**src/rtl/hazard_pipe_ctrl.sv**
```systemverilog
// rtl/hazard_pipe_ctrl.sv - PC, IF/ID and ID/EX registers with EX forwarding muxes for the 5-stage RV32I core
// Optional stall/flush event counters: define HAZ_PERF_CNT_EN.
module hazard_pipe_ctrl #(
  parameter int              XLEN      = 32,
  parameter int              CTRL_W    = 12,
  parameter logic [XLEN-1:0] RESET_PC  = '0,
  parameter logic [31:0]     NOP_INSTR = 32'h0000_0013
) (
  input  logic              clk,
  input  logic              reset,
  // hazard unit controls
  input  logic              stallf,
  input  logic              stalld,
  input  logic              flushd,
  input  logic              flushe,
  input  logic [1:0]        forwardae,
  input  logic [1:0]        forwardbe,
  // redirect from EX
  input  logic              pcsrce,
  input  logic [XLEN-1:0]   pctargete,
  // fetch / decode inputs
  input  logic [31:0]       instrf,
  input  logic [XLEN-1:0]   rd1d,
  input  logic [XLEN-1:0]   rd2d,
  input  logic [XLEN-1:0]   immextd,
  input  logic [CTRL_W-1:0] ctrld,
  // forward sources
  input  logic [XLEN-1:0]   aluresultm,
  input  logic [XLEN-1:0]   resultw,
  // fetch / decode outputs
  output logic [XLEN-1:0]   pcf,
  output logic [31:0]       instrd,
  output logic [XLEN-1:0]   pcd,
  output logic [4:0]        rs1d,
  output logic [4:0]        rs2d,
  // EX outputs
  output logic [4:0]        rs1e,
  output logic [4:0]        rs2e,
  output logic [4:0]        rde,
  output logic [CTRL_W-1:0] ctrle,
  output logic              resultsrce0,
  output logic [XLEN-1:0]   srcae,
  output logic [XLEN-1:0]   writedatae,
  output logic [XLEN-1:0]   immexte,
  output logic [XLEN-1:0]   pce,
  output logic [XLEN-1:0]   pcplus4e
`ifdef HAZ_PERF_CNT_EN
  ,
  output logic [31:0]       stall_cnt,
  output logic [31:0]       flush_cnt
`endif
);

  localparam logic [XLEN-1:0] PC_STEP = XLEN'(4);

  // Forward select encodings; 2'b11 is reserved and falls back to the register value.
  localparam logic [1:0] FWD_REG = 2'b00;
  localparam logic [1:0] FWD_WB  = 2'b01;
  localparam logic [1:0] FWD_MEM = 2'b10;

  // Fetch stage
  logic [XLEN-1:0]   pcf_q, pcf_d;

  // IF/ID register
  logic [31:0]       instrd_q, instrd_d;
  logic [XLEN-1:0]   pcd_q, pcd_d;

  // ID/EX register
  logic [4:0]        rs1e_q, rs1e_d;
  logic [4:0]        rs2e_q, rs2e_d;
  logic [4:0]        rde_q, rde_d;
  logic [XLEN-1:0]   rd1e_q, rd1e_d;
  logic [XLEN-1:0]   rd2e_q, rd2e_d;
  logic [XLEN-1:0]   immexte_q, immexte_d;
  logic [CTRL_W-1:0] ctrle_q, ctrle_d;
  logic [XLEN-1:0]   pce_q, pce_d;
  logic [XLEN-1:0]   pcplus4e_q, pcplus4e_d;

  // Register-field taps from the instruction sitting in decode
  logic [4:0]        rdd;

  // Decode field extraction; combinational so a held IF/ID keeps presenting the same fields.
  always_comb begin
    rs1d = instrd_q[19:15];
    rs2d = instrd_q[24:20];
    rdd  = instrd_q[11:7];
  end

  // Next PC: a redirect beats a fetch stall so a taken branch is never lost.
  always_comb begin
    pcf_d = pcf_q;
    if (pcsrce) begin
      pcf_d = pctargete;
    end else if (!stallf) begin
      pcf_d = pcf_q + PC_STEP;
    end
  end

  // Next IF/ID: flush injects a NOP with a zero PC, stall holds, otherwise capture fetch.
  always_comb begin
    instrd_d = instrd_q;
    pcd_d    = pcd_q;
    if (flushd) begin
      instrd_d = NOP_INSTR;
      pcd_d    = '0;
    end else if (!stalld) begin
      instrd_d = instrf;
      pcd_d    = pcf_q;
    end
  end

  // Next ID/EX: no hold path; a load-use bubble arrives as a flush that zeroes every field.
  always_comb begin
    rs1e_d     = rs1d;
    rs2e_d     = rs2d;
    rde_d      = rdd;
    rd1e_d     = rd1d;
    rd2e_d     = rd2d;
    immexte_d  = immextd;
    ctrle_d    = ctrld;
    pce_d      = pcd_q;
    pcplus4e_d = pcd_q + PC_STEP;
    if (flushe) begin
      rs1e_d     = '0;
      rs2e_d     = '0;
      rde_d      = '0;
      rd1e_d     = '0;
      rd2e_d     = '0;
      immexte_d  = '0;
      ctrle_d    = '0;
      pce_d      = '0;
      pcplus4e_d = '0;
    end
  end

  // Pipeline state update; reset overrides every stall, flush and redirect.
  always_ff @(posedge clk) begin
    if (reset) begin
      pcf_q      <= RESET_PC;
      instrd_q   <= NOP_INSTR;
      pcd_q      <= '0;
      rs1e_q     <= '0;
      rs2e_q     <= '0;
      rde_q      <= '0;
      rd1e_q     <= '0;
      rd2e_q     <= '0;
      immexte_q  <= '0;
      ctrle_q    <= '0;
      pce_q      <= '0;
      pcplus4e_q <= '0;
    end else begin
      pcf_q      <= pcf_d;
      instrd_q   <= instrd_d;
      pcd_q      <= pcd_d;
      rs1e_q     <= rs1e_d;
      rs2e_q     <= rs2e_d;
      rde_q      <= rde_d;
      rd1e_q     <= rd1e_d;
      rd2e_q     <= rd2e_d;
      immexte_q  <= immexte_d;
      ctrle_q    <= ctrle_d;
      pce_q      <= pce_d;
      pcplus4e_q <= pcplus4e_d;
    end
  end

  // EX operand-A forwarding mux.
  always_comb begin
    case (forwardae)
      FWD_MEM: srcae = aluresultm;
      FWD_WB:  srcae = resultw;
      default: srcae = rd1e_q;
    endcase
  end

  // EX operand-B forwarding mux; its output is also the store data.
  always_comb begin
    case (forwardbe)
      FWD_MEM: writedatae = aluresultm;
      FWD_WB:  writedatae = resultw;
      default: writedatae = rd2e_q;
    endcase
  end

  // Register outputs; ResultSrc[0] tells the hazard unit the EX instruction is a load.
  always_comb begin
    pcf         = pcf_q;
    instrd      = instrd_q;
    pcd         = pcd_q;
    rs1e        = rs1e_q;
    rs2e        = rs2e_q;
    rde         = rde_q;
    ctrle       = ctrle_q;
    resultsrce0 = ctrle_q[1];
    immexte     = immexte_q;
    pce         = pce_q;
    pcplus4e    = pcplus4e_q;
  end

`ifdef HAZ_PERF_CNT_EN
  logic [31:0] stall_cnt_q, stall_cnt_d;
  logic [31:0] flush_cnt_q, flush_cnt_d;

  // Event counters; a cycle flushing both stages still counts as one flush.
  always_comb begin
    stall_cnt_d = stall_cnt_q;
    flush_cnt_d = flush_cnt_q;
    if (stalld) begin
      stall_cnt_d = stall_cnt_q + 32'd1;
    end
    if (flushd || flushe) begin
      flush_cnt_d = flush_cnt_q + 32'd1;
    end
  end

  // Counter state, cleared by reset and free to wrap.
  always_ff @(posedge clk) begin
    if (reset) begin
      stall_cnt_q <= '0;
      flush_cnt_q <= '0;
    end else begin
      stall_cnt_q <= stall_cnt_d;
      flush_cnt_q <= flush_cnt_d;
    end
  end

  // Counter outputs.
  always_comb begin
    stall_cnt = stall_cnt_q;
    flush_cnt = flush_cnt_q;
  end
`endif

endmodule

```
**config.mk**
```make
export PLATFORM = ihp-sg13g2
export DESIGN_NAME = hazard_pipe_ctrl
export DESIGN_NICKNAME = d
export VERILOG_FILES = /design/src/rtl/hazard_pipe_ctrl.sv
export SDC_FILE = /design/constraint.sdc
export NUM_CORES = 1
export LEC_CHECK = 0
export BUFFER_PORTS_ARGS = -buffer_cell sg13g2_buf_2
export CAP_MARGIN = 0
export CORE_UTILIZATION = 40
export CTS_CLUSTER_DIAMETER = 50
export DETAILED_ROUTE_END_ITERATION = 16
export GPL_TIMING_DRIVEN = 1
export PLACE_DENSITY = 0.67
export SETUP_SLACK_MARGIN = 0.5
export SLEW_MARGIN = 20
export SYNTH_ARGS = -nofsm -noshare
export SYNTH_HDL_FRONTEND = slang
export SYNTH_SLANG_ARGS = --single-unit
```
**constraint.sdc**
```tcl
create_clock -name clk -period 1.4 [get_ports clk]
set_input_delay 0.14 -clock clk [delete_from_list [all_inputs] [get_ports clk]]
set_output_delay 0.14 -clock clk [all_outputs]
set_load 0.005 [all_outputs]
```
**ihp-sg13g2_excerpts/config.mk**
```make
# Excerpt of ihp-sg13g2/config.mk
# The design's config.mk overrides what is set with ?=.
export DONT_USE_CELLS += \
sg13g2_lgcp_1 \
sg13g2_sighold \
sg13g2_slgcp_1 \
sg13g2_dfrbp_2
export CORE_MARGIN ?= 17.5
export PLACE_DENSITY ?= 0.65
export MIN_ROUTING_LAYER    ?= Metal2
export MAX_ROUTING_LAYER    ?= Metal5
```
**ihp-sg13g2_excerpts/tech.lef**
```lef
# Excerpt of ihp-sg13g2/lef/sg13g2_tech.lef
LAYER Metal2
  TYPE ROUTING ;
  DIRECTION VERTICAL ;
  PITCH 0.48 ;
  WIDTH 0.20 ;
END Metal2
LAYER Metal3
  TYPE ROUTING ;
  DIRECTION HORIZONTAL ;
  PITCH 0.42 ;
  WIDTH 0.20 ;
END Metal3
LAYER Metal4
  TYPE ROUTING ;
  DIRECTION VERTICAL ;
  PITCH 0.48 ;
  WIDTH 0.20 ;
END Metal4
LAYER Metal5
  TYPE ROUTING ;
  DIRECTION HORIZONTAL ;
  PITCH 0.42 ;
  WIDTH 0.20 ;
END Metal5
# Excerpt of ihp-sg13g2/lef/sg13g2_stdcell.lef
SITE CoreSite
  CLASS CORE ;
  SIZE 0.48 BY 3.78 ;
END CoreSite
```
**ihp-sg13g2_excerpts/setRC.tcl**
```tcl
# Excerpt of ihp-sg13g2/setRC.tcl
# kohm/um and pF/um, for estimates until the routed wires are extracted.
set_layer_rc -layer Metal2 -resistance 2.53519E-03 -capacitance 1.69121E-04
set_layer_rc -layer Metal3 -resistance 1.54329E-03 -capacitance 1.82832E-04
set_layer_rc -layer Metal4 -resistance 6.31424E-04 -capacitance 1.66454E-04
set_layer_rc -layer Metal5 -resistance 6.84051E-04 -capacitance 8.57431E-05
set_wire_rc -signal -resistance 2.07259E-03 -capacitance 1.73072E-04
set_wire_rc -clock -resistance 2.48603E-03 -capacitance 1.44812E-04
```
**ihp-sg13g2_excerpts/cells.lib**
```liberty
/* An excerpt, not the whole library; the values are those that the flow read. Cells: for some kinds
   of gate, the type with the most instances after synthesis of the first run. It also covers part
   of the worst setup path after layout of the first run. Some of that path's arcs have their delay
   table, with only the index points near the path's slews and loads. The other tables are samples,
   cut to their first index points. Everything else is left out. */
/* ihp-sg13g2/lib/sg13g2_stdcell_typ_1p20V_25C.lib */
library (sg13g2_stdcell_typ_1p20V_25C) {
  delay_model : table_lookup;
  capacitive_load_unit (1,pf);
  leakage_power_unit : "1pW";
  time_unit : "1ns";
  voltage_unit : "1V";
  input_threshold_pct_fall : 50;
  input_threshold_pct_rise : 50;
  nom_temperature : 25;
  nom_voltage : 1.2;
  output_threshold_pct_fall : 50;
  output_threshold_pct_rise : 50;
  slew_lower_threshold_pct_fall : 20;
  slew_lower_threshold_pct_rise : 20;
  slew_upper_threshold_pct_fall : 80;
  slew_upper_threshold_pct_rise : 80;
  operating_conditions (sg13g2_stdcell_typ_1p20V_25C) {
    process : 1;
    temperature : 25;
    voltage : 1.2;
  }
  lu_table_template (TIMING_DELAY_7x7ds1) {
    variable_1 : input_net_transition;
    variable_2 : total_output_net_capacitance;
  }
  power_lut_template (passive_POWER_7x1ds1) {
    variable_1 : input_transition_time;
  }
  cell (sg13g2_a21oi_1) {
    area : 9.072;
    cell_leakage_power : 114.477;
    pin (Y) {
      direction : "output";
      function : "!((A1*A2)+B1)";
    }
    pin (A1) {
      direction : "input";
      capacitance : 0.00301392;
    }
    pin (A2) {
      direction : "input";
      capacitance : 0.00304949;
    }
    pin (B1) {
      direction : "input";
      capacitance : 0.00287829;
    }
  }
  cell (sg13g2_a21oi_2) {
    area : 14.5152;
    pin (Y) {
      direction : "output";
      function : "!((A1*A2)+B1)";
      timing () {
        related_pin : "A2";
        timing_sense : negative_unate;
        timing_type : combinational;
        cell_fall (TIMING_DELAY_7x7ds1) {
          index_1 ("0.0186, 0.0966, 0.174");
          index_2 ("0.001, 0.0468");
          values ( \
            "0.0407251, 0.137925", \
            "0.0687005, 0.175312", \
            "0.0866366, 0.20758" \
          );
        }
      }
    }
    pin (A1) {
      direction : "input";
      capacitance : 0.00581304;
    }
    pin (A2) {
      direction : "input";
      capacitance : 0.00608028;
    }
    pin (B1) {
      direction : "input";
      capacitance : 0.00564011;
    }
  }
  cell (sg13g2_and2_1) {
    area : 9.072;
    cell_leakage_power : 137.61;
    pin (X) {
      direction : "output";
      function : "(A*B)";
    }
    pin (A) {
      direction : "input";
      capacitance : 0.00254256;
    }
    pin (B) {
      direction : "input";
      capacitance : 0.00253612;
    }
  }
  cell (sg13g2_buf_2) {
    area : 9.072;
    pin (X) {
      direction : "output";
      function : "A";
      timing () {
        related_pin : "A";
        timing_sense : positive_unate;
        timing_type : combinational;
        cell_fall (TIMING_DELAY_7x7ds1) {
          index_1 ("0.0186, 0.0966, 0.174, 0.3294");
          index_2 ("0.001, 0.0468");
          values ( \
            "0.0610477, 0.122568", \
            "0.0973287, 0.160149", \
            "0.121182, 0.185907", \
            "0.154834, 0.224317" \
          );
        }
      }
    }
    pin (A) {
      direction : "input";
      capacitance : 0.00261926;
    }
  }
  cell (sg13g2_dfrbpq_1) {
    area : 48.9888;
    cell_leakage_power : 510.516;
    pin (Q) {
      direction : "output";
      function : "IQ";
      timing () {
        related_pin : "CLK";
        timing_sense : non_unate;
        timing_type : rising_edge;
        cell_rise (TIMING_DELAY_7x7ds1) {
          index_1 ("0.0186, 0.0966, 0.174");
          index_2 ("0.001, 0.0234, 0.039");
          values ( \
            "0.156312, 0.221556, 0.264872", \
            "0.193883, 0.259702, 0.303134", \
            "0.219552, 0.28525, 0.328671" \
          );
        }
      }
    }
    pin (CLK) {
      direction : "input";
      capacitance : 0.00276968;
      internal_power () {
        rise_power (passive_POWER_7x1ds1) {
          index_1 ("0.0186, 0.0966");
          values ( \
            "0.0110468, 0.0106605" \
          );
        }
      }
    }
    pin (D) {
      direction : "input";
      capacitance : 0.00141962;
    }
    pin (RESET_B) {
      direction : "input";
      capacitance : 0.00508666;
    }
    ff (IQ,IQN) {
      clear : "RESET_B'";
      clocked_on : "CLK";
      next_state : "D";
    }
  }
  cell (sg13g2_nand2b_1) {
    area : 9.072;
    cell_leakage_power : 128.618;
    pin (Y) {
      direction : "output";
      function : "!(!A_N*B)";
    }
    pin (A_N) {
      direction : "input";
      capacitance : 0.00224218;
    }
    pin (B) {
      direction : "input";
      capacitance : 0.00302537;
    }
  }
  cell (sg13g2_nand4_1) {
    area : 10.8864;
    pin (Y) {
      direction : "output";
      function : "!(A*B*C*D)";
      timing () {
        related_pin : "B";
        timing_sense : negative_unate;
        timing_type : combinational;
        cell_fall (TIMING_DELAY_7x7ds1) {
          index_1 ("0.0186, 0.0966, 0.174, 0.3294");
          index_2 ("0.001, 0.0234");
          values ( \
            "0.0712232, 0.249198", \
            "0.0971045, 0.281225", \
            "0.115536, 0.311595", \
            "0.142168, 0.366828" \
          );
        }
      }
      timing () {
        related_pin : "D";
        timing_sense : negative_unate;
        timing_type : combinational;
        cell_fall (TIMING_DELAY_7x7ds1) {
          index_1 ("0.0186, 0.0966");
          index_2 ("0.001, 0.0234");
          values ( \
            "0.0829563, 0.26089", \
            "0.108794, 0.289985" \
          );
        }
      }
    }
    pin (A) {
      direction : "input";
      capacitance : 0.00287103;
    }
    pin (B) {
      direction : "input";
      capacitance : 0.00301034;
    }
    pin (C) {
      direction : "input";
      capacitance : 0.00302907;
    }
    pin (D) {
      direction : "input";
      capacitance : 0.00299934;
    }
  }
  cell (sg13g2_nor3_2) {
    area : 16.3296;
    pin (Y) {
      direction : "output";
      function : "!(A+B+C)";
      timing () {
        related_pin : "A";
        timing_sense : negative_unate;
        timing_type : combinational;
        cell_rise (TIMING_DELAY_7x7ds1) {
          index_1 ("0.0186, 0.0966");
          index_2 ("0.001, 0.0468");
          values ( \
            "0.0698204, 0.274513", \
            "0.0948904, 0.301871" \
          );
        }
      }
    }
    pin (A) {
      direction : "input";
      capacitance : 0.00575969;
    }
    pin (B) {
      direction : "input";
      capacitance : 0.0057518;
    }
    pin (C) {
      direction : "input";
      capacitance : 0.00557185;
    }
  }
  cell (sg13g2_o21ai_1) {
    area : 9.072;
    pin (Y) {
      direction : "output";
      function : "!((A1+A2)*B1)";
      timing () {
        related_pin : "A2";
        timing_sense : negative_unate;
        timing_type : combinational;
        cell_rise (TIMING_DELAY_7x7ds1) {
          index_1 ("0.0186, 0.0966, 0.174");
          index_2 ("0.001, 0.0234");
          values ( \
            "0.0584838, 0.216364", \
            "0.0878974, 0.251992", \
            "0.108542, 0.286795" \
          );
        }
      }
    }
    pin (A1) {
      direction : "input";
      capacitance : 0.00337155;
    }
    pin (A2) {
      direction : "input";
      capacitance : 0.0033406;
    }
    pin (B1) {
      direction : "input";
      capacitance : 0.00320963;
    }
  }
}
```
== The excerpt's cells in the synthesized netlist of the first run ==
{| class="wikitable"
|+ Cells by type
! cell !! number !! area (µm²)
|-
| dfrbpq_1 || 281 || 13765.9
|-
| a21oi_1 || 157 || 1424.3
|-
| and2_1 || 155 || 1406.2
|-
| nand2b_1 || 128 || 1161.2
|-
| o21ai_1 || 89 || 807.4
|-
| nand4_1 || 14 || 152.4
|-
| a21oi_2 || 3 || 43.5
|-
| buf_2 || 2 || 18.1
|-
| nor3_2 || 1 || 16.3
|-
| other types (23) || 523 || 5169.2
|-
| all cells || 1353 || 23964.6
|}

== Cell delays on the worst setup path of the routed design of the first run ==
Extracted parasitics: loads include the wires, and delays are computed at the effective capacitance, not at the whole load.

* Path type: register to register
* Clock arrival at the launching flip-flop: 0.3122 ns

{| class="wikitable"
|+ Arcs
! cell !! pins !! edges !! wire delay to the input (ns) !! slew at the input (ns) !! fanout !! output load (pF) !! arc delay (ns) !! output arrival (ns)
|-
| dfrbpq_1 || CLK->Q || rise->rise || 0.0000 || 0.0247 || 2 || 0.0091 || 0.1828 || 0.4950
|-
| nand4_1 || D->Y || rise->fall || 0.0001 || 0.0466 || 1 || 0.0070 || 0.1403 || 0.6354
|-
| buf_4 || A->X || fall->fall || 0.0001 || 0.1128 || 3 || 0.0252 || 0.1220 || 0.7575
|-
| nor3_2 || A->Y || fall->rise || 0.0004 || 0.0357 || 2 || 0.0150 || 0.1379 || 0.8958
|-
| nand4_1 || B->Y || rise->fall || 0.0003 || 0.1267 || 2 || 0.0114 || 0.1922 || 1.0882
|-
| buf_2 || A->X || fall->fall || 0.0002 || 0.1624 || 7 || 0.0229 || 0.1482 || 1.2367
|-
| buf_1 || A->X || fall->fall || 0.0005 || 0.0506 || 1 || 0.0051 || 0.0764 || 1.3135
|-
| o21ai_1 || A2->Y || fall->rise || 0.0000 || 0.0263 || 1 || 0.0064 || 0.0998 || 1.4134
|-
| a21oi_2 || A2->Y || rise->fall || 0.0000 || 0.1032 || 1 || 0.0019 || 0.0723 || 1.4857
|}

* Data arrival time: 1.4857 ns
* Required time: 1.5951 ns
* Setup slack: 0.1095 ns

==> results of run 1 <==
## layout by cell type (no fill, tap or decap), drive strengths merged
cell type    instances
a21o                 1
a21oi              160
a221oi               2
and2               155
and3                 3
and4                 6
buf                845
dfrbpq             281
dlygate4sd3        156
inv                 39
mux2                67
nand2               92
nand2b             128
nand3               17
nand3b               2
nand4               14
nor2               105
nor2b                3
nor3                 6
nor4                14
o21ai               89
or2                 10
or3                  8
or4                  1
tiehi              281
xnor2               30
xor2                16
## report_power, final
part | internal, W | switching [W]
combinational | 0.00108 | 0.000925
sequential | 0.0112 | 0.000105
clock | 0.00588 | 0.00277
total | 0.0181 | 0.00380
## path summary, 6_finish.rpt
path | from | end | slack (ns) | cells after the start
max | pcd[9] | pcplus4e[25] | 0.11 | 8
min | pctargete[8] | pcf[8] | 0.03 | 3
max reg2reg | pcd[9] | pcplus4e[25] | 0.11 | 8
min reg2reg | instrd[11] | rde[4] | 0.29 | 1
## sequential cells by signal, indices dropped and copies added (netlist names)
| signal | count |
|---|---|
| rd1e_q | 32 |
| pce | 32 |
| rd2e_q | 32 |
| pcf | 32 |
| rs1e | 5 |
| pcplus4e | 30 |
| instrd | 32 |
| immexte | 32 |
| rde | 5 |
| rs2e | 5 |
| ctrle | 12 |
| pcd | 32 |
## layer usage
metal,part of all wire,GRT usage,up-vias
Metal3,0.44,0.184,290
Metal5,0,0,-
Metal1,-,-,6731
Metal2,0.53,0.276,5992
Metal4,0.029,0.00253,0
## per-stage QoR
stage,power (W),hold slack [ns]
after floorplan,0.0120,0.227
after global placement,0.0128,0.282
after detailed placement,0.0128,0.284
after CTS,0.0218,0.00150
after global routing,0.0225,0.000327
final,0.0219,0.0323
## kinds of logic after synthesis
logic type,after synthesis,share of synthesized area
AO/OA/AOI/OAI,252,0.0967
XOR/XNOR,46,0.0279
buffers and inverters,142,0.0450
flip-flops,281,0.574
multiplexers,67,0.0507
other,1,0.000303
AND/OR/NAND/NOR,564,0.205
## worst reg2reg max path, stage delays in order (launching register included)
cell and delay [ns]:
dfrbpq_1 0.18, nand4_1 0.14, buf_4 0.12, nor3_2 0.14, nand4_1 0.19, buf_2 0.15
buf_1 0.08, o21ai_1 0.10, a21oi_2 0.07
## repair_timing
action                                  CTS  global route
endpoints found under the setup margin  145           159
endpoints found under the hold margin   153             1
setup buffers                            35            15
resized for setup                       171           141
pin swaps                                52            36
hold buffers                            155             1
## area by class of cell
type	instances	area [sq um]
tie	281	2040
sequential	281	13900
multi-input combinational	929	9750
timing repair buffer	939	10300
clock inverter	23	180
fill	2788	20400
clock buffer	62	2550
inverter	16	88.9
==> results.py, run 1 <==
metrics = {
    "sta": {
        "period_needed_ns": 1.29,
        "setup_viol_count_final": 0,
        "relSlewSlack": 0.895,
        "fin_skew_ns": 0.0105,
        "rsz0062_at_grt": "yes",
        "slew_violations": 0,
        "worst_pin_slew_ns": 0.262,
        "finalHoldViolations": 0,
        "fanout_violations": 0,
        "max_freq_mhz": 775,
        "fin_ws_ns": 0.109,
        "min_period_over_period": 0.922,
        "fin_tns_setup_ns": 0,
    },
    "job": {
        "cap_violations": 0,
    },
    "yosys": {
        "synthTopCellsByCount": "dfrbpq_1, a21oi_1, and2_1",
        "synth_cell_types": 32,
        "netlist_top_cells_area": "dfrbpq_1, a21oi_1, and2_1",
        "ys_seq_elements": 281,
        "syn_avg_cell_area_sq_um": 17.7,
        "yosysTopAreaCellShare": 0.574,
        "yosysWarningCount": 1,
        "synth_cells": 1353,
        "synth_ff_type": "dfrbpq_1",
        "yosysSeqAreaShare": 0.574,
        "syn-cell-area_sq_um": 24000,
        "synth_most_common_cell": "dfrbpq_1",
        "yosysTopAreaCell": "dfrbpq_1",
    },
    "routing": {
        "wl_metal3_um": 32300,
        "vias_per_cell": 5.14,
        "ant_nets": 0,
        "routed_wl_um": 72600,
        "vias": 13000,
        "drtIter0Drc": 776,
        "wl_per_cell_um": 28.7,
        "wl_metal2_um": 38200,
        "wl_metal4_um": 2120,
        "firstDrtPassIters": 4,
        "drcViolationCount": 0,
    },
    "clock_network": {
        "max-clock-path-buffers": 3,
        "cts_tree": "built",
        "htree_levels": 3,
        "insertion_delay_ns": 0.32,
        "cts_sinks": 281,
        "cts-root-buf": "buf_8",
        "clkTransAtPathRegs_ns": 0.03,
        "cts_inserted_buffers": 54,
    },
    "critical_path": {
        "crit_path_frequent_cell": "nand4_1",
        "path_cells": "nand4_1, buf_4, nor3_2, nand4_1, buf_2, buf_1, o21ai_1, a21oi_2",
        "cp.required_ns": 1.60,
        "critPathTopFamily": "simple AND/OR/NAND/NOR gates",
        "arrival_ns": 1.49,
        "critPathLaunchType": "register",
        "max_stage_delay_ns": 0.19,
        "endpoint_kind": "register",
        "crit_type": "reg -> reg",
        "worstPathMaxFanout": 7,
        "crit_buf_inv": 3,
        "slowest_stage": "nand4_1",
    },
    "power_and_ir_drop": {
        "p_leak_nw": 1620,
        "peakVddDrop_uv": 13400,
        "power_density_nw_per_um2": 566,
    },
    "placement": {
        "place_ws_ns": 0.0189,
        "placed_cells": 2240,
        "place_congestion": 0.601,
        "dp_hpwl_um": 55600,
        "place_area_sq_um": 31600,
        "port_buffers": 540,
    },
    "final_layout": {
        "nets": 2749,
        "area_growth_pct": 61.7,
        "final_cells": 2531,
        "diodes": 0,
        "final_layout_size_suffix_gt1_frac": 0.358,
        "final_util": 0.655,
        "fin_area_sq_um": 38700,
    },
    "floorplan": {
        "core_area_sq_um": 59100,
        "die_width_um": 280,
        "dieHeight_um": 280,
        "die_area_sq_um": 78300,
        "pin_count": 541,
        "initial_core_util": 0.405,
        "n_tap_cell": 0,
        "rows": 64,
    },
    "global_routing": {
        "grtUsageTotal": 0.113,
        "grt_pass1_vias": 13200,
        "grt.overflow.total": 0,
        "grt_max_degree": 9,
        "grt_pass1_wl_um": 101000,
        "antenna_found_initial": 0,
    },
    "status": {
        "outcome": "finished, final reports clean",
    },
    "min_path": {
        "min_path_type": "in -> reg",
    },
}
No activity file was read; power rests on OpenSTA's default activity.
==> inputs of run 2 (changes only) <==
--- a/config.mk
+++ b/config.mk
@@ -8,9 +8,11 @@
 export BUFFER_PORTS_ARGS = -buffer_cell sg13g2_buf_2
 export CAP_MARGIN = 0
 export CORE_UTILIZATION = 40
+export CTS_BUF_LIST = sg13g2_buf_2
 export CTS_CLUSTER_DIAMETER = 50
 export DETAILED_ROUTE_END_ITERATION = 16
 export GPL_TIMING_DRIVEN = 1
+export MAX_ROUTING_LAYER = Metal4
 export PLACE_DENSITY = 0.67
 export SETUP_SLACK_MARGIN = 0.5
 export SLEW_MARGIN = 20
==> run 2 against run 1 <==
  * Design area down 0.15%
  * Via count up 5.6%
  * Sequential share of layout area up 0.40 points
  * Maximum frequency down 1.0%
  * First-iteration DRC count up 12%
  * Non-clock buffer count up 130
  * Count of clock-buffer cells in the layout down 5
  * Worst setup slack worse by 0.013 ns
  * Die area unchanged
  * Clock power down 66%
  * Clock skew up 0.032 ns
  * Critical path type unchanged
  * Largest power group unchanged
==> results.py, run 2 (synthesis gave the netlist of run 1 again) <==
metrics = {
    "power_and_ir_drop": {
        "p_sw_w": 0.00310,
        "peakVddDrop_uv": 11400,
        "p_comb_frac": 0.133,
        "p_seq_frac": 0.684,
        "p_int_w": 0.0132,
        "p_leak_nw": 1610,
        "power_density_nw_per_um2": 420,
        "pwr-share-clk": 0.183,
        "swShare": 0.190,
    },
    "floorplan": {
        "rows": 64,
        "initial_core_util": 0.405,
        "core_area_sq_um": 59100,
        "pin_count": 541,
        "dieHeight_um": 280,
        "die_width_um": 280,
        "die_area_sq_um": 78300,
        "n_tap_cell": 0,
    },
    "sta": {
        "finalHoldViolations": 0,
        "slew_violations": 0,
        "fin_tns_setup_ns": 0,
        "rsz0062_at_grt": "yes",
        "min_period_over_period": 0.931,
        "relSlewSlack": 0.900,
        "fin_skew_ns": 0.0428,
        "fanout_violations": 0,
        "max_freq_mhz": 767,
        "worst_pin_slew_ns": 0.250,
        "period_needed_ns": 1.30,
        "setup_viol_count_final": 0,
    },
    "routing": {
        "routed_wl_um": 75100,
        "vias": 13700,
        "wl_metal2_um": 39100,
        "wl_metal3_um": 33400,
        "ant_nets": 0,
        "drcViolationCount": 0,
        "firstDrtPassIters": 7,
        "drtIter0Drc": 870,
        "wl_per_cell_um": 28.2,
        "vias_per_cell": 5.16,
        "wl_metal4_um": 2660,
    },
    "critical_path": {
        "crit_type": "reg -> reg",
        "arrival_ns": 1.65,
        "max_stage_delay_ns": 0.22,
        "slowest_stage": "dfrbpq_2",
        "critPathTopFamily": "simple AND/OR/NAND/NOR gates",
        "cp.required_ns": 1.74,
        "crit_buf_inv": 1,
        "path_cells": "and4_1, and3_1, nand4_1, buf_2, or3_1, a21oi_2",
        "worstPathMaxFanout": 7,
        "critPathLaunchType": "register",
        "endpoint_kind": "register",
    },
    "global_routing": {
        "grt_use_metal3": 0.186,
        "grtUsageTotal": 0.159,
        "antenna_found_initial": 0,
        "grt.overflow.total": 0,
        "grt_max_degree": 9,
        "grt_busiest_layer": "Metal2",
        "grt_pass1_wl_um": 103000,
        "grt_pass1_vias": 13500,
        "metal4_usage": 0.00324,
        "metal2_usage": 0.280,
    },
    "job": {
        "cap_violations": 0,
    },
    "placement": {
        "port_buffers": 540,
        "dp_hpwl_um": 55600,
        "place_congestion": 0.757,
        "place_area_sq_um": 31600,
    },
    "final_layout": {
        "final_layout_size_suffix_gt1_frac": 0.360,
        "nets": 2879,
        "final_cell_mix": "buf_2, tiehi, buf_1, dlygate4sd3_1, and2_1",
        "diodes": 0,
        "area_growth_pct": 61.4,
        "fin_area_sq_um": 38700,
        "final_common_cell": "buf_2",
    },
    "clock_network": {
        "cts_sinks": 281,
        "cts_inserted_buffers": 54,
        "cts-root-buf": "buf_2",
        "htree_levels": 3,
        "insertion_delay_ns": 0.48,
        "cts_tree": "built",
        "clkTransAtPathRegs_ns": 0.09,
        "max-clock-path-buffers": 3,
    },
    "min_path": {
        "min_path_type": "in -> reg",
    },
    "status": {
        "outcome": "finished, final reports clean",
    },
}
==> run 2: cell types whose count changed in the layout (fill, tap and decap cells not counted), sizes merged <==
cell	delta
buf	+100
dlygate4sd2	+1
dlygate4sd3	+24
inv	+5
==> run 2: metrics by stage <==
stage	worst slack (ns)	std cells	hold WS [ns]	utilization	power, W
final	0.0961	2661	0.0665	0.654	0.0163
after global routing	0.0188	2661	0.0408	0.654	0.0167
after CTS	0.135	2607	0.00380	0.631	0.0161
after detailed placement	0.0189	2240	0.284	0.535	0.0128
after global placement	0.0449	2240	0.282	0.535	0.0128
after floorplan	0.132	1633	0.227	-	0.0120
==> run 2: worst paths after layout <==
check / start / to / slack, ns / cells past startpoint
hold / removal: flushd / pcd[14] / 0.07 / 3
setup / recovery: pcd[21] / pcplus4e[25] / 0.1 / 6
setup reg to reg: pcd[21] / pcplus4e[25] / 0.1 / 6
hold reg to reg: instrd[20] / rs2e[0] / 0.30 / 1
==> run 2: final cells by class <==
type | instances | area, sq um
fill | 2798 | 20400
tie | 281 | 2040
clock inverter | 28 | 241
inverter | 16 | 88.9
timing repair buffer | 1069 | 12100
sequential | 281 | 14000
multi-input combinational | 929 | 9690
clock buffer | 57 | 517
==> run 2: per-layer routing <==
metal   vias up  part of all wire
Metal5        -                 0
Metal3      389              0.44
Metal4        0             0.035
Metal1     6976                 -
Metal2     6376              0.52
==> run 2: repair_timing <==
item / 4_1_cts / 5_1_grt
hold endpoints to repair: 176 / 12
setup buffers: 104 / 51
gates resized for setup: 240 / 150
pin swaps: 59 / 24
hold buffers: 178 / 3
setup endpoints to repair: 332 / 359
==> run 2: worst register-to-register path, stage by stage (launching register included) <==
cell      delay [ns]
dfrbpq_2        0.22
and4_1          0.19
and3_1          0.18
nand4_1         0.19
buf_2           0.16
or3_1           0.15
a21oi_2         0.06
==> run 2: power groups by stage <==
stage / registers, W / clock network (W) / logic [W]
floorplan: 0.0113 / 0 / 0.000714
global placement: 0.0113 / 0 / 0.00145
detailed placement: 0.0113 / 0 / 0.00147
CTS: 0.0111 / 0.00300 / 0.00197
global route: 0.0111 / 0.00332 / 0.00231
finish: 0.0111 / 0.00298 / 0.00216
==> inputs of run 3 (changes only) <==
==> constraint.sdc (replaced) <==
create_clock -name clk -period 1.2 [get_ports clk]
set_input_delay 0.12 -clock clk [delete_from_list [all_inputs] [get_ports clk]]
set_output_delay 0.12 -clock clk [all_outputs]
set_load 0.005 [all_outputs]
==> run 3 against run 2 <==
  * Non-clock buffer count up 30
  * Worst setup slack worse by 0.21 ns
  * Clock power up 19%
  * The flow now finishes with violations (setup timing)
  * Register-to-register slack worse by 0.21 ns
  * Largest power group unchanged
  * Critical path type unchanged
  * Sequential power up 17%
==> results.py, run 3 (synthesis gave the netlist of run 1 again) <==
metrics = {
    "status": {
        "outcome": "finished with violations",
        "violations": "setup timing",
    },
    "critical_path": {
        "crit_type": "reg -> reg",
        "crit_cells": 8,
        "arrival_ns": 1.67,
        "r2r-start": "pcd[7]",
        "critPathLaunchType": "register",
        "worstPathMaxFanout": 7,
        "crit_path_frequent_cell": "nand4_1",
        "ff2ff_path_depth": 8,
        "slowest_stage": "dfrbpq_2",
        "endpoint_kind": "register",
        "crit_buf_inv": 3,
        "critPathTopFamily": "simple AND/OR/NAND/NOR gates",
        "max_stage_delay_ns": 0.23,
        "path_cells": "nand4_1, buf_2, nor3_2, nand4_1, buf_4, buf_1, or3_1, a21oi_2",
        "cp.required_ns": 1.56,
        "crit_path_start": "pcd[7]",
    },
    "power_and_ir_drop": {
        "p_leak_nw": 1570,
        "p_sw_w": 0.00367,
        "swShare": 0.191,
        "finalPower_w": 0.0192,
        "p_int_w": 0.0156,
        "peakVddDrop_uv": 9030,
        "p_seq_frac": 0.675,
        "p_comb_frac": 0.141,
        "power_density_nw_per_um2": 480,
        "pwr-share-clk": 0.184,
    },
    "clock_network": {
        "clkTransAtPathRegs_ns": 0.08,
        "cts_sinks": 281,
        "cts-root-buf": "buf_2",
        "max-clock-path-buffers": 3,
        "cts_inserted_buffers": 56,
        "insertion_delay_ns": 0.49,
        "cts_tree": "built",
        "htree_levels": 3,
    },
    "floorplan": {
        "dieHeight_um": 280,
        "die_width_um": 280,
        "n_tap_cell": 0,
        "die_area_sq_um": 78300,
        "core_area_sq_um": 59100,
        "pin_count": 541,
        "initial_core_util": 0.405,
        "rows": 64,
    },
    "final_layout": {
        "fill_cells": 2686,
        "final_cell_mix": "buf_2, tiehi, buf_1, dlygate4sd3_1, and2_1",
        "final_common_cell": "buf_2",
        "area_growth_pct": 67.3,
        "nets": 2911,
        "final_layout_size_suffix_gt1_frac": 0.378,
        "final_cells": 2695,
    },
    "placement": {
        "place_ws_ns": -0.0586,
        "placed_cells": 2276,
        "port_buffers": 540,
        "dp_hpwl_um": 55700,
        "place_congestion": 0.764,
    },
    "routing": {
        "vias": 13900,
        "drcViolationCount": 0,
        "routed_wl_um": 78000,
        "ant_nets": 0,
        "vias_per_cell": 5.17,
        "wl_per_cell_um": 28.9,
        "drtIter0Drc": 971,
        "firstDrtPassIters": 5,
    },
    "global_routing": {
        "grt_max_degree": 9,
        "grt_pass1_vias": 13500,
        "antenna_found_initial": 0,
        "grt.overflow.total": 0,
        "grtUsageTotal": 0.163,
        "grt_pass1_wl_um": 105000,
    },
    "sta": {
        "max_freq_mhz": 760,
        "slew_violations": 0,
        "fin_tns_setup_ns": -1.41,
        "fin_skew_ns": 0.0383,
        "period_needed_ns": 1.32,
        "fin_ws_ns": -0.115,
        "worst_pin_slew_ns": 0.272,
        "min_period_over_period": 1.10,
        "rsz0062_at_grt": "yes",
        "finalHoldViolations": 0,
        "relSlewSlack": 0.892,
        "setup_viol_count_final": 31,
        "fanout_violations": 0,
    },
    "min_path": {
        "holdPathStages": 3,
        "holdCritStartpoint": "reset",
        "min_path_type": "in -> reg",
    },
    "job": {
        "cap_violations": 0,
    },
}
run 3: area by class of cell:
class	instances	area (sq um)	share of cell area
timing repair buffer	1099	13400	0.334
tie	281	2040	0.0509
multi-input combinational	929	9740	0.243
inverter	16	92.5	0.00231
antenna	1	5.44	0.000136
clock inverter	31	288	0.00720
sequential	281	14000	0.349
clock buffer	57	517	0.0129
run 3: worst reg2reg max path, stage delays in order (launching register included):
cell,delay [ns]
dfrbpq_2,0.23
nand4_1,0.13
buf_2,0.13
nor3_2,0.12
nand4_1,0.14
buf_4,0.14
buf_1,0.08
or3_1,0.15
a21oi_2,0.07
run 3: worst paths after layout:
check,end,slack [ns]
setup reg to reg,pcplus4e[27],-0.12
setup / recovery,pcplus4e[27],-0.12
hold reg to reg,instrd[27],0.31
hold / removal,pcplus4e[10],0.05
run 3: metrics by stage:
step | hold slack (ns) | utilization | cell area [sq um]
after global placement | 0.270 | 0.543 | 32100
after floorplan | 0.207 | - | 26800
final | 0.0460 | 0.678 | 40100
after CTS | -0.0541 | 0.645 | 38100
after global routing | -0.00573 | 0.678 | 40100
after detailed placement | 0.271 | 0.543 | 32100
run 3: power by group through the flow:
stage | Sequential (W) | Clock (W) | Combinational [W]
finish | 0.0130 | 0.00354 | 0.00271
global route | 0.0129 | 0.00397 | 0.00290
CTS | 0.0129 | 0.00358 | 0.00242
detailed placement | 0.0132 | 0 | 0.00181
global placement | 0.0132 | 0 | 0.00179
floorplan | 0.0132 | 0 | 0.000920
run 3: metal layers:
layer / track usage / vias to the layer above / routed length, um
Metal1: - / 7059 / -
Metal2: 0.289 / 6435 / 40800
Metal3: 0.188 / 446 / 33600
Metal4: 0.00363 / 0 / 3540
Metal5: - / - / 0
run 3: what timing repair did:
action / CTS / global route
pin swaps: 70 / 49
cloned: 0 / 0
setup buffers: 75 / 61
hold buffers: 184 / 10
endpoints found under the setup margin: 354 / 370
gates resized for setup: 293 / 202
hold endpoints to repair: 176 / 35
